[src/rtl/cpu_pkg.sv]
// Shared widths and types for the 16-bit CPU datapath.
package cpu_pkg;

  localparam int unsigned DATA_W = 16;
  localparam int unsigned ADDR_W = 4;
  localparam int unsigned NREGS  = 2 ** ADDR_W;

  typedef logic [ADDR_W-1:0] reg_idx_t;
  typedef logic [DATA_W-1:0] word_t;

  localparam reg_idx_t REG_ZERO = 4'd0;

endpackage : cpu_pkg

[src/rtl/regfile_core.sv]
// Architectural register storage: one write port, three raw read ports, R0 reads as zero.
module regfile_core
  import cpu_pkg::*;
(
  input  logic     clk,
  input  logic     rst,
  input  logic     i_we,
  input  reg_idx_t i_waddr,
  input  word_t    i_wdata,
  input  reg_idx_t i_rs1_addr,
  input  reg_idx_t i_rs2_addr,
  input  reg_idx_t i_dbg_addr,
  output word_t    o_rs1_data,
  output word_t    o_rs2_data,
  output word_t    o_dbg_data
);

  word_t r_regs [NREGS];

  // Storage update; reset wins over any write on a coinciding edge, R0 never written.
  always_ff @(posedge clk or posedge rst) begin
    if (rst) begin
      for (int i = 0; i < int'(NREGS); i++) begin
        r_regs[i] <= '0;
      end
    end else if (i_we && (i_waddr != REG_ZERO)) begin
      r_regs[i_waddr] <= i_wdata;
    end
  end

  // Raw stored-value reads with R0 masked.
  always_comb begin
    o_rs1_data = (i_rs1_addr == REG_ZERO) ? '0 : r_regs[i_rs1_addr];
    o_rs2_data = (i_rs2_addr == REG_ZERO) ? '0 : r_regs[i_rs2_addr];
    o_dbg_data = (i_dbg_addr == REG_ZERO) ? '0 : r_regs[i_dbg_addr];
  end

endmodule : regfile_core

[src/rtl/wb_regfile.sv]
// Write-back stage: data select, register commit, read bypass, forwarding, commit trace, retire count.
module wb_regfile
  import cpu_pkg::*;
#(
  parameter int unsigned CNT_W = 32
) (
  input  logic             clk,
  input  logic             rst,
  input  logic             wb_valid,
  input  word_t            wb_alu_result,
  input  word_t            wb_read_data,
  input  reg_idx_t         wb_rd,
  input  logic             wb_reg_write,
  input  logic             wb_mem_to_reg,
  input  reg_idx_t         rs1_addr,
  input  reg_idx_t         rs2_addr,
  output word_t            rs1_data,
  output word_t            rs2_data,
  output logic             fwd_en,
  output reg_idx_t         fwd_rd,
  output word_t            fwd_data,
  input  reg_idx_t         dbg_addr,
  output word_t            dbg_data,
  output logic             commit_valid,
  output reg_idx_t         commit_rd,
  output word_t            commit_data,
  output logic [CNT_W-1:0] retire_count
);

  word_t            w_wb_data;
  logic             w_do_write;
  word_t            w_rs1_raw;
  word_t            w_rs2_raw;
  logic             r_commit_valid;
  reg_idx_t         r_commit_rd;
  word_t            r_commit_data;
  logic [CNT_W-1:0] r_retire_count;

  // Write-back data select and effective write enable (R0 writes suppressed).
  always_comb begin
    w_wb_data  = wb_mem_to_reg ? wb_read_data : wb_alu_result;
    w_do_write = wb_valid & wb_reg_write & (wb_rd != REG_ZERO);
  end

  regfile_core u_core (
    .clk        (clk),
    .rst        (rst),
    .i_we       (w_do_write),
    .i_waddr    (wb_rd),
    .i_wdata    (w_wb_data),
    .i_rs1_addr (rs1_addr),
    .i_rs2_addr (rs2_addr),
    .i_dbg_addr (dbg_addr),
    .o_rs1_data (w_rs1_raw),
    .o_rs2_data (w_rs2_raw),
    .o_dbg_data (dbg_data)
  );

  // Operand reads with independent write-through bypass; R0 always zero.
  always_comb begin
    rs1_data = w_rs1_raw;
    rs2_data = w_rs2_raw;
    if (rs1_addr == REG_ZERO) begin
      rs1_data = '0;
    end else if (w_do_write && (wb_rd == rs1_addr)) begin
      rs1_data = w_wb_data;
    end
    if (rs2_addr == REG_ZERO) begin
      rs2_data = '0;
    end else if (w_do_write && (wb_rd == rs2_addr)) begin
      rs2_data = w_wb_data;
    end
  end

  // Forwarding to EX mirrors the in-flight write.
  always_comb begin
    fwd_en   = w_do_write;
    fwd_rd   = wb_rd;
    fwd_data = w_wb_data;
  end

  // Commit trace: pulse each committed write; index/data hold between commits.
  always_ff @(posedge clk or posedge rst) begin
    if (rst) begin
      r_commit_valid <= 1'b0;
      r_commit_rd    <= '0;
      r_commit_data  <= '0;
    end else begin
      r_commit_valid <= w_do_write;
      if (w_do_write) begin
        r_commit_rd   <= wb_rd;
        r_commit_data <= w_wb_data;
      end
    end
  end

  // Retired-instruction counter: every valid slot counts, wraps naturally.
  always_ff @(posedge clk or posedge rst) begin
    if (rst) begin
      r_retire_count <= '0;
    end else if (wb_valid) begin
      r_retire_count <= r_retire_count + CNT_W'(1);
    end
  end

  assign commit_valid = r_commit_valid;
  assign commit_rd    = r_commit_rd;
  assign commit_data  = r_commit_data;
  assign retire_count = r_retire_count;

  // Simulation guard: a valid slot must never present an unknown write enable.
  always @(posedge clk) begin
    if (!rst && (wb_valid === 1'b1)) begin
      assert (!$isunknown(wb_reg_write))
        else $error("wb_reg_write unknown on a valid write-back slot");
    end
  end

endmodule : wb_regfile
[config.mk]
export PLATFORM = ihp-sg13g2
export DESIGN_NAME = wb_regfile
export DESIGN_NICKNAME = d
export VERILOG_FILES = /design/src/rtl/cpu_pkg.sv /design/src/rtl/regfile_core.sv /design/src/rtl/wb_regfile.sv
export SDC_FILE = /design/constraint.sdc
export NUM_CORES = 1
export LEC_CHECK = 0
export ABC_AREA = 1
export CAP_MARGIN = 20
export CORE_MARGIN = 18
export CORE_UTILIZATION = 40
export CTS_BUF_LIST = sg13g2_buf_8
export DETAILED_ROUTE_END_ITERATION = 8
export DONT_BUFFER_PORTS = 1
export GPL_ROUTABILITY_DRIVEN = 0
export PLACE_DENSITY_LB_ADDON = 0.05
export SYNTH_ARGS = -nofsm -noshare
export SYNTH_HDL_FRONTEND = slang
export SYNTH_HIERARCHICAL = 1
export SYNTH_SLANG_ARGS = --single-unit
[constraint.sdc]
create_clock -name clk -period 4.6 [get_ports clk]
set_clock_uncertainty 0.2 [all_clocks]
set_input_delay 0.23 -clock clk [delete_from_list [all_inputs] [get_ports clk]]
set_output_delay 0.23 -clock clk [all_outputs]
set_load 0.01 [all_outputs]
Word-level counts from Yosys, hierarchy flattened

Cells that the tools add are included.

Eq/ne operators: 2
Reduce and logical (&&, ||, !) cells: 8
Add/sub/neg operators: 1
Muxes and demuxes: 18
Order comparisons: 5
Bitwise logic cells: 6

Operator list:

| cell                                                                  | count |
|---|---|
| 256-bit bitwise mux                                                   | 1 |
| 16-bit 2-to-1 mux                                                     | 13 |
| 16-bit binary-select mux with 4-bit select                            | 3 |
| 16-bit demux with 4-bit select                                        | 1 |
| 32-bit by 1-bit adder with 32-bit output (second input constant)      | 1 |
| 5-bit greater-or-equal comparator (second input constant)             | 4 |
| 4-bit inverter with 5-bit output                                      | 4 |
| 4-bit logical NOT                                                     | 3 |
| 4-bit equality test                                                   | 2 |
| 5-bit by 1-bit < comparator with 1-bit output (second input constant) | 1 |
| 1-bit logical AND                                                     | 4 |
| 4-bit nonzero test                                                    | 1 |
| 1-bit AND                                                             | 2 |

Bits in registers: 309
Output and inout port bits: 122
Input bits: 53
Word-level logic and storage cells: 60

Depth between registers and ports, before layout

Gate-level depths: netlist of run 1.

Depth after elaboration: 6
Gate-level depth with buffers: 12
Depth with buffers taken out: 10

Modules after synthesis

The synthesis of run 1 kept the hierarchy.

By module, submodules not included:

| module       | cells each | sequential area each (um^2) | area each (um^2) | instances |
|---|---|---|---|---|
| regfile_core | 2661       | 11757.3                     | 33530.1          | 1 |
| wb_regfile   | 395        | 2596.4                      | 5524.8           | 1 |

Least setup slack after synthesis of run 1

Ideal clock, no wire load.

Kind: input to output
Start point: in wb_rd[3]
End point: out rs1_data[10]
Data required time: 4170 ps
Stages: 9
Path slack: 3077 ps
Data arrival time: 1093 ps
Buffers on the path: 1
Cells stage by stage: inv_1 nand4_1 nand2_1 inv_1 nand2_2 inv_1 buf_2 nor2_1 nor3_1

Cells in the longest elaborated chain, start to end: 5

Ends and longest elaborated chain:

| item               | line             | text |
|---|---|---|
| from (decl)        | wb_regfile.sv:12 | `input reg_idx_t wb_rd,` |
| 4-bit nonzero test | wb_regfile.sv:42 | `w_do_write = wb_valid & wb_reg_write & (wb_rd != REG_ZERO);` |
| 1-bit AND          | wb_regfile.sv:42 |  |
| named net fwd_en   | wb_regfile.sv:19 | `output logic fwd_en,` |
| 1-bit logical AND  | wb_regfile.sv:65 | `end else if (w_do_write && (wb_rd == rs1_addr)) begin` |
| 16-bit 2-to-1 mux  | wb_regfile.sv:65 |  |
| 16-bit 2-to-1 mux  | wb_regfile.sv:63 | `if (rs1_addr == REG_ZERO) begin` |
| to (decl)          | wb_regfile.sv:17 | `output word_t rs1_data,` |

The timed path passes the listed nets, and every way through them passes these cells.

Worst setup path in the final report of run 1

Start point: in wb_valid
End point: out rs1_data[9]

Cells in the longest elaborated chain, start to end: 5

Ends and longest elaborated chain:

| item                    | line             | text |
|---|---|---|
| from (decl)             | wb_regfile.sv:9  | `input logic wb_valid,` |
| 1-bit AND (2 in series) | wb_regfile.sv:42 |  |
| named net fwd_en        | wb_regfile.sv:19 |  |
| 1-bit logical AND       | wb_regfile.sv:65 |  |
| 16-bit 2-to-1 mux       | wb_regfile.sv:65 |  |
| 16-bit 2-to-1 mux       | wb_regfile.sv:63 |  |

The timed path passes the listed nets, and every way through them passes these cells.

==> results of run 1 <==
through the flow:
stage	hold WS (ns)	power, uW	util
floorplan	0.0660	5320	-
global placement	0.0781	5610	0.370
detailed placement	0.0806	5620	0.370
CTS	0.00439	7160	0.390
global route	0.0532	7480	0.390
finish	0.0736	7150	0.390
cells in the final DEF, fill, tap and decap left out:
master	count
xor2_1	14
a21oi_2	12
nor4_1	4
nor2_2	9
xnor2_1	15
nand2b_2	1
buf_8	50
nor3_2	5
dlygate4sd3_1	42
nand2b_1	76
nor2_1	300
nand2_1	1020
nor2b_1	38
o21ai_1	290
nor3_1	50
inv_1	226
nand3_1	218
and2_1	3
dfrbpq_1	293
nand2_2	15
nor2b_2	2
inv_4	7
and3_1	1
inv_8	2
inv_2	15
nand4_1	2
a21oi_1	185
buf_1	226
metal layers:
layer   GRT usage  vias to the layer above  part of all wire  wire length, um
Metal1          -                     9937                 -                -
Metal2      0.266                     9803              0.47            52200
Metal3      0.204                      642              0.49            54200
Metal4    0.00410                        8             0.045             5010
Metal5          0                        -           0.00016               18
tightest hold or removal path: stages:
cell and delay, ns:
nand2_1 0.06, inv_1 0.05, nand2_1 0.12, o21ai_1 0.09
path summary, 6_finish.rpt:
| kind | start | to | slack (ns) | depth (start not counted) |
|---|---|---|---|---|
| min reg2reg | u_core/r_regs[79] | u_core/r_regs[79] | 0.09 | 2 |
| max | wb_valid | rs1_data[9] | 1.93 | 11 |
| min in group asynchronous | rst | u_core/r_regs[149] | 0.39 | 2 |
| min | wb_reg_write | commit_rd[0] | 0.07 | 4 |
| max reg2reg | retire_count[14] | retire_count[31] | 2.96 | 9 |
| max in group asynchronous | rst | u_core/r_regs[77] | 2.51 | 7 |
cell type report:
type | count | area [um^2] | area share
multi-input cells | 2260 | 18400 | 0.488
flip-flops and latches | 293 | 14400 | 0.380
repair buffers | 268 | 2330 | 0.0616
inverters | 247 | 1430 | 0.0378
clock buffers | 50 | 1180 | 0.0312
clock inverters | 3 | 25.4 | 0.000673
logic make-up after synthesis:
kind of cell              synth area share
DFF                                  0.368
xor gates and xnor gates            0.0108
AOI/OAI and AO/OA                    0.115
buffers and inverters                0.160
and+or+nand+nor                      0.347
where the power goes:
part	switching [uW]	internal [uW]
registers	260	4080
clock network	710	806
logic	844	449
sequential cells by signal (all words and copies together), names as in the netlist:
register,flops
commit_valid,1
commit_data,16
retire_count,32
u_core/r_regs,240
commit_rd,4
==> flow_summary.yaml, run 1 <==
status:
  status: "finished clean"
synthesis:
  synth-seq-cells: 293
  synth_area_leader_cell: "dfrbpq_1"
  synth_top_cells_by_area: "dfrbpq_1, nand2_1, o21ai_1, buf_8, nor2_1"
  synth-seq-area-share: 0.368
  ys.flop_type: "dfrbpq_1"
  synth_cell_types: 30
  synth.top_cell.area_share: 0.368
  syn_area_per_cell_um2: 12.8
  ys_warn_count: 4
  synth.most_common_cell: "nand2_1"
  synth_cells: 3056
  yosys-top-cells-count: "nand2_1, nor2_1, dfrbpq_1"
  syn-cell-area_um2: 39100
  syn_nets: 3109
cts:
  cts.sinks: 293
  cts_resized: 0
  clock_latency_ns: 0.31
  cts_post_setup_buffers_inserted: 0
  cts_hold_buf: 42
  htree_levels: 3
  path_clk_slew_ns: 0.03
  cts_buffer_depth: 3
  cts_tree: "built"
  numCtsBuffers: 47
  cts_root_buf: "buf_8"
hold_path:
  hold_path_class: "input port to flip-flop"
global_route:
  grt_pass1_wl_um: 160000
  track_usage: 0.117
  grt_max_degree: 94
  grt_pass1_vias: 19700
  antenna_found_initial: 0
  overflow: 0
sta:
  max_clock_freq_mhz: 374
  hold_viol: 0
  finalSetupViolations: 0
  period_share: 0.581
  fin_tns_setup_ns: 0
  rsz0062_at_grt: "no"
  fin_ws_ns: 1.93
  final-max-slew-violation-count: 0
  tightestPinTransition_ns: 0.755
  slew_headroom: 0.699
  min_period_ns: 2.67
  drv_fanout: 0
finish:
  nFillCells: 6409
  fin_nets: 3170
  drive_above_1_share: 0.0378
  finish.instance_area_um2: 37700
  finalNonFillerCells: 3121
  syn2layout_area_growth_pct: -3.34
  antenna_cells: 0
worst_setup_path:
  cp-end-kind: "output port"
  path_cells: "dlygate4sd3_1 -> nand2_1 -> inv_1 -> nand2_1 -> inv_1 -> nand2_2 -> inv_1 -> buf_1 -> buf_1 -> nor2_1 -> nor3_1"
  crit_top_cell: "inv_1"
  critPathMaxFanout: 8
  slowest_delay_ns: 0.40
  arrival_ns: 2.24
  critPathTopFamily: "buffers and inverters"
  crit_slowest_cell: "dlygate4sd3_1"
  crit_type: "input port to output port"
  start_kind: "input port"
  crit_buf_inv: 6
  cp.required_ns: 4.17
routing:
  wl_per_cell_um: 35.7
  ant_nets: 0
  drt_iter0_drc: 1239
  drt-total-wl_um: 111000
  vias_per_cell: 6.53
  drc: 0
  num_vias: 20400
  drtPass1Iterations: 5
power:
  p_leak_uw: 3.79
  vdd_drop_max_mv: 4.40
  powerDensity_nw_per_um2: 190
die:
  initial_utilization: 0.404
  die_width_um: 348
  row_count: 82
  taps: 0
  core_um2: 96700
  die-area_um2: 121000
  die_h_um: 348
  io_pins: 175
place:
  dp_slack_ns: 2.09
  placed_cells: 3021
  dp_hpwl_um: 84000
  io_buffers: 0
  place_area_um2: 35800
run:
  max_cap_violations: 0
No activity file was read; power rests on OpenSTA's default activity.
==> run 2, diff against run 1 <==
Clock period 4.6 ns to 2.5 ns, I/O delays scaled along.
==> run 2 against run 1 <==
Non-clock buffer count grew 44; worst hold slack got worse by 0.024 ns; setup slack got worse by 1.9 ns; sequential power rose by 84%; clock-buffer cell count did not move; core utilization grew 0.36 points; first-iteration DRC count grew 23%; via count up 1.6%; final cell count grew 1.3%; global-route usage up 0.29 points; power increased by 84%; final area increased by 0.92%; largest power group unchanged.
==> flow_summary.yaml, run 2 (synthesis gave the netlist of run 1 again) <==
routing:
  drtPass1Iterations: 5
  vias_per_cell: 6.55
  ant_nets: 0
  wl_per_cell_um: 36.1
  num_vias: 20700
  wl_metal2_um: 56700
  drc: 0
  metal3_length_um: 51700
  drt-total-wl_um: 114000
  metal4_wirelength_um: 5550
  drt_iter0_drc: 1528
global_route:
  overflow: 0
  grt_pass1_wl_um: 163000
  grt_max_degree: 94
  antenna_found_initial: 0
  track_usage: 0.120
  grt_pass1_vias: 19600
sta:
  max_clock_freq_mhz: 412
  tightestPinTransition_ns: 0.540
  slew_headroom: 0.784
  rsz0062_at_grt: "no"
  fin_ws_ns: 0.0751
  finalSetupViolations: 0
  min_period_ns: 2.42
  final-max-slew-violation-count: 0
  fin_tns_setup_ns: 0
  period_share: 0.970
  hold_viol: 0
  hold_slack_ns: 0.0500
  drv_fanout: 0
die:
  die-area_um2: 121000
  die_width_um: 348
  taps: 0
  die_h_um: 348
  initial_utilization: 0.404
  io_pins: 175
  row_count: 82
  core_um2: 96700
finish:
  fin_util: 0.394
  finalNonFillerCells: 3162
  largest_register: "u_core/r_regs"
  register_area_um2: 14400
  drive_above_1_share: 0.0433
  largest_reg_flops: 240
  nFillCells: 6386
  layout_commonest_cell: "nand2_1"
  fin_nets: 3213
  layout_common_cells: "nand2_1, nor2_1, dfrbpq_1, o21ai_1, buf_1"
  syn2layout_area_growth_pct: -2.46
  antenna_cells: 0
  multiInputGateArea_um2: 18400
power:
  powerDensity_nw_per_um2: 346
  p_leak_uw: 3.78
  vdd_drop_max_mv: 17.9
place:
  dp_hpwl_um: 86700
  placed_cells: 3064
  io_buffers: 0
  dp_slack_ns: 0.423
cts:
  htree_levels: 3
  cts_tree: "built"
  cts.sinks: 293
  cts_root_buf: "buf_8"
  cts_post_setup_buffers_inserted: 0
  clock_latency_ns: 0.32
  numCtsBuffers: 46
  cts_buffer_depth: 3
status:
  status: "finished clean"
worst_setup_path:
  start_kind: "input port"
  arrival_ns: 2.10
  cp.required_ns: 2.17
  crit_type: "input port to output port"
  critPathMaxFanout: 8
  cp-end-kind: "output port"
hold_path:
  hold_path_class: "input port to output port"
run:
  max_cap_violations: 0
-- run 2: changes by cell type in the layout (fill, tap and decap cells not counted) --
cell,previous run,this run
inv_2,15,13
buf_2,0,21
buf_1,226,248
inv_1,226,225
dlygate4sd3_1,42,43
-- run 2: critical path: stages --
cell           delay [ns]
dlygate4sd3_1        0.35
buf_1                0.12
buf_1                0.17
buf_1                0.19
nor2_1               0.07
nand2b_1             0.22
inv_1                0.14
buf_1                0.36
nor2_1               0.11
nor3_1               0.24
-- run 2: worst paths after layout --
check	start	endpoint	slack, ns	cells after the start
max in group asynchronous	rst	u_core/r_regs[157]	1.01	5
hold reg to reg	u_core/r_regs[0]	u_core/r_regs[0]	0.09	2
setup reg to reg	retire_count[11]	retire_count[31]	0.78	8
min in group asynchronous	rst	u_core/r_regs[191]	0.25	2
hold / removal	wb_rd[2]	fwd_rd[2]	0.05	0
setup / recovery	wb_mem_to_reg	rs1_data[11]	0.08	10
-- run 2: timing repair --
action	CTS	global route
setup endpoints to repair	0	6
hold buffers	42	1
endpoints found under the hold margin	73	1
gates resized for setup	0	1
-- run 2: per-layer routing --
layer	part of all wire	global-route usage	vias to the layer above
Metal5	0.0018	0.000280	-
Metal4	0.049	0.00302	20
Metal3	0.45	0.194	719
Metal2	0.50	0.293	9955
Metal1	-	-	10000
-- run 2: cell type report --
class / count / share of cell area
Clock buffer: 50 / 0.0310
Multi-Input combinational cell: 2260 / 0.484
Sequential cell: 293 / 0.377
Timing Repair Buffer: 312 / 0.0707
Inverter: 247 / 0.0376
-- run 2: where the power goes --
part,internal (uW),switching (uW)
sequential,7510,472
clock,1470,1290
combinational,837,1580
-- run 2: metrics by stage --
stage | total power, uW | instance area (um^2)
after detailed placement | 10400 | 36200
after CTS | 13200 | 38000
after global routing | 13800 | 38100
after floorplan | 9760 | 39100
after global placement | 10400 | 36200
final | 13200 | 38100
==> run 3, diff against run 2 <==
Settings changed: PLACE_DENSITY from default to 0.52, PLACE_DENSITY_LB_ADDON 0.05 to default.
==> run 3 against run 2 <==
Combinational power down 2%; via count up 1.5%; maximum frequency up 0.62%; setup slack better by 0.015 ns; final cell count up 0.38%.
==> flow_summary.yaml, run 3 (synthesis gave the netlist of run 1 again) <==
status:
  status: "finished clean"
place:
  place_area_um2: 36200
  dp_hpwl_um: 81700
  io_buffers: 0
  dp_slack_ns: 0.354
sta:
  fin_tns_setup_ns: 0
  hold_viol: 0
  final-max-slew-violation-count: 0
  max_clock_freq_mhz: 415
  period_share: 0.964
  finalSetupViolations: 0
  min_period_ns: 2.41
  slew_headroom: 0.746
  hold_slack_ns: 0.0476
  rsz0062_at_grt: "no"
  fin_ws_ns: 0.0902
  tightestPinTransition_ns: 0.636
  drv_fanout: 0
cts:
  cts_root_buf: "buf_8"
  htree_levels: 3
  path_clk_slew_ns: 0.03
  numCtsBuffers: 47
  cts_tree: "built"
  cts.sinks: 293
  cts_buffer_depth: 3
  clock_latency_ns: 0.31
  cts_post_setup_buffers_inserted: 0
global_route:
  grt_pass1_wl_um: 157000
  grt_pass1_vias: 19600
  track_usage: 0.114
  grt_max_degree: 94
  overflow: 0
  antenna_found_initial: 0
finish:
  largest_register: "u_core/r_regs"
  syn2layout_area_growth_pct: -2.14
  layout_common_cells: "nand2_1, nor2_1, dfrbpq_1, o21ai_1, buf_1"
  finish.instance_area_um2: 38200
  largest_reg_flops: 240
  layout_commonest_cell: "nand2_1"
  antenna_cells: 0
  drive_above_1_share: 0.0460
  fin_nets: 3220
  fin_util: 0.395
worst_setup_path:
  reg2reg_setup_slack_ns: 0.73
  r2r-start: "retire_count[11]"
  arrival_ns: 2.08
  start_kind: "input port"
  reg2regPathDepth: 8
  reg2reg_to: "retire_count[31]"
  critPathMaxFanout: 7
  crit_type: "input port to output port"
  cp.required_ns: 2.17
  cp-end-kind: "output port"
routing:
  ant_nets: 0
  wl_per_cell_um: 34.5
  drtPass1Iterations: 5
  drc: 0
  drt_iter0_drc: 1455
  num_vias: 21000
  vias_per_cell: 6.63
  drt-total-wl_um: 110000
power:
  p_leak_uw: 3.78
  powerDensity_nw_per_um2: 344
  vdd_drop_max_mv: 14.7
hold_path:
  worstHoldStart: "wb_reg_write"
  min_path_cells: 4
  hold_path_class: "input port to flip-flop"
  min_to: "commit_valid"
run:
  max_cap_violations: 0
die:
  io_pins: 175
  initial_utilization: 0.404
  die-area_um2: 121000
  die_h_um: 348
  core_um2: 96700
  row_count: 82
  die_width_um: 348
  taps: 0
run 3: cell count changes in the layout (fill, tap and decap cells not counted), sizes merged:
cell,change
buf,+4
inv,+7
dlygate4sd3,+1
run 3: through the flow:
step / total power, uW / instances
final: 13100 / 3174
after floorplan: 9760 / 3056
after global routing: 13700 / 3174
after global placement: 10300 / 3068
after CTS: 13100 / 3167
after detailed placement: 10300 / 3068
run 3: final cells by class:
type                            instances  area (um^2)
Clock buffer                           49         1160
Clock inverter                          7         45.4
Fill cell                            6372        58500
Sequential cell                       293        14400
Timing Repair Buffer                  318         2780
Multi-Input combinational cell       2260        18400
Inverter                              247         1440
run 3: worst max path at each step:
stage	slack, ns	startpoint	endpoint
final	0.09	wb_mem_to_reg	rs2_data[4]
after global routing	0.003	wb_mem_to_reg	rs1_data[6]
after CTS	0.11	wb_mem_to_reg	rs2_data[6]
after detailed placement	0.35	wb_reg_write	u_core/r_regs[11]
after global placement	0.38	wb_reg_write	u_core/r_regs[14]
after floorplan	0.91	rst	u_core/r_regs[0]
run 3: worst max-delay path, cell delays in order:
cell	delay, ns
dlygate4sd3_1	0.34
buf_1	0.14
buf_1	0.18
buf_1	0.17
nor2_1	0.07
nand2b_1	0.15
inv_1	0.10
buf_1	0.29
nor2_1	0.12
nor3_1	0.19
buf_1	0.19
run 3: where the power goes:
part	internal, uW	switching (uW)
clock	1460	1310
sequential	7510	476
combinational	846	1540
run 3: repair_timing:
action,in CTS,in global routing
hold buffers,43,1
endpoints found under the hold margin,81,1
resized for setup,0,6
endpoints found under the setup margin,0,15
run 3: layer usage:
metal   track usage  routed length [um]
Metal5            0                  80
Metal4      0.00483                6460
Metal3        0.199               53400
Metal2        0.258               49700
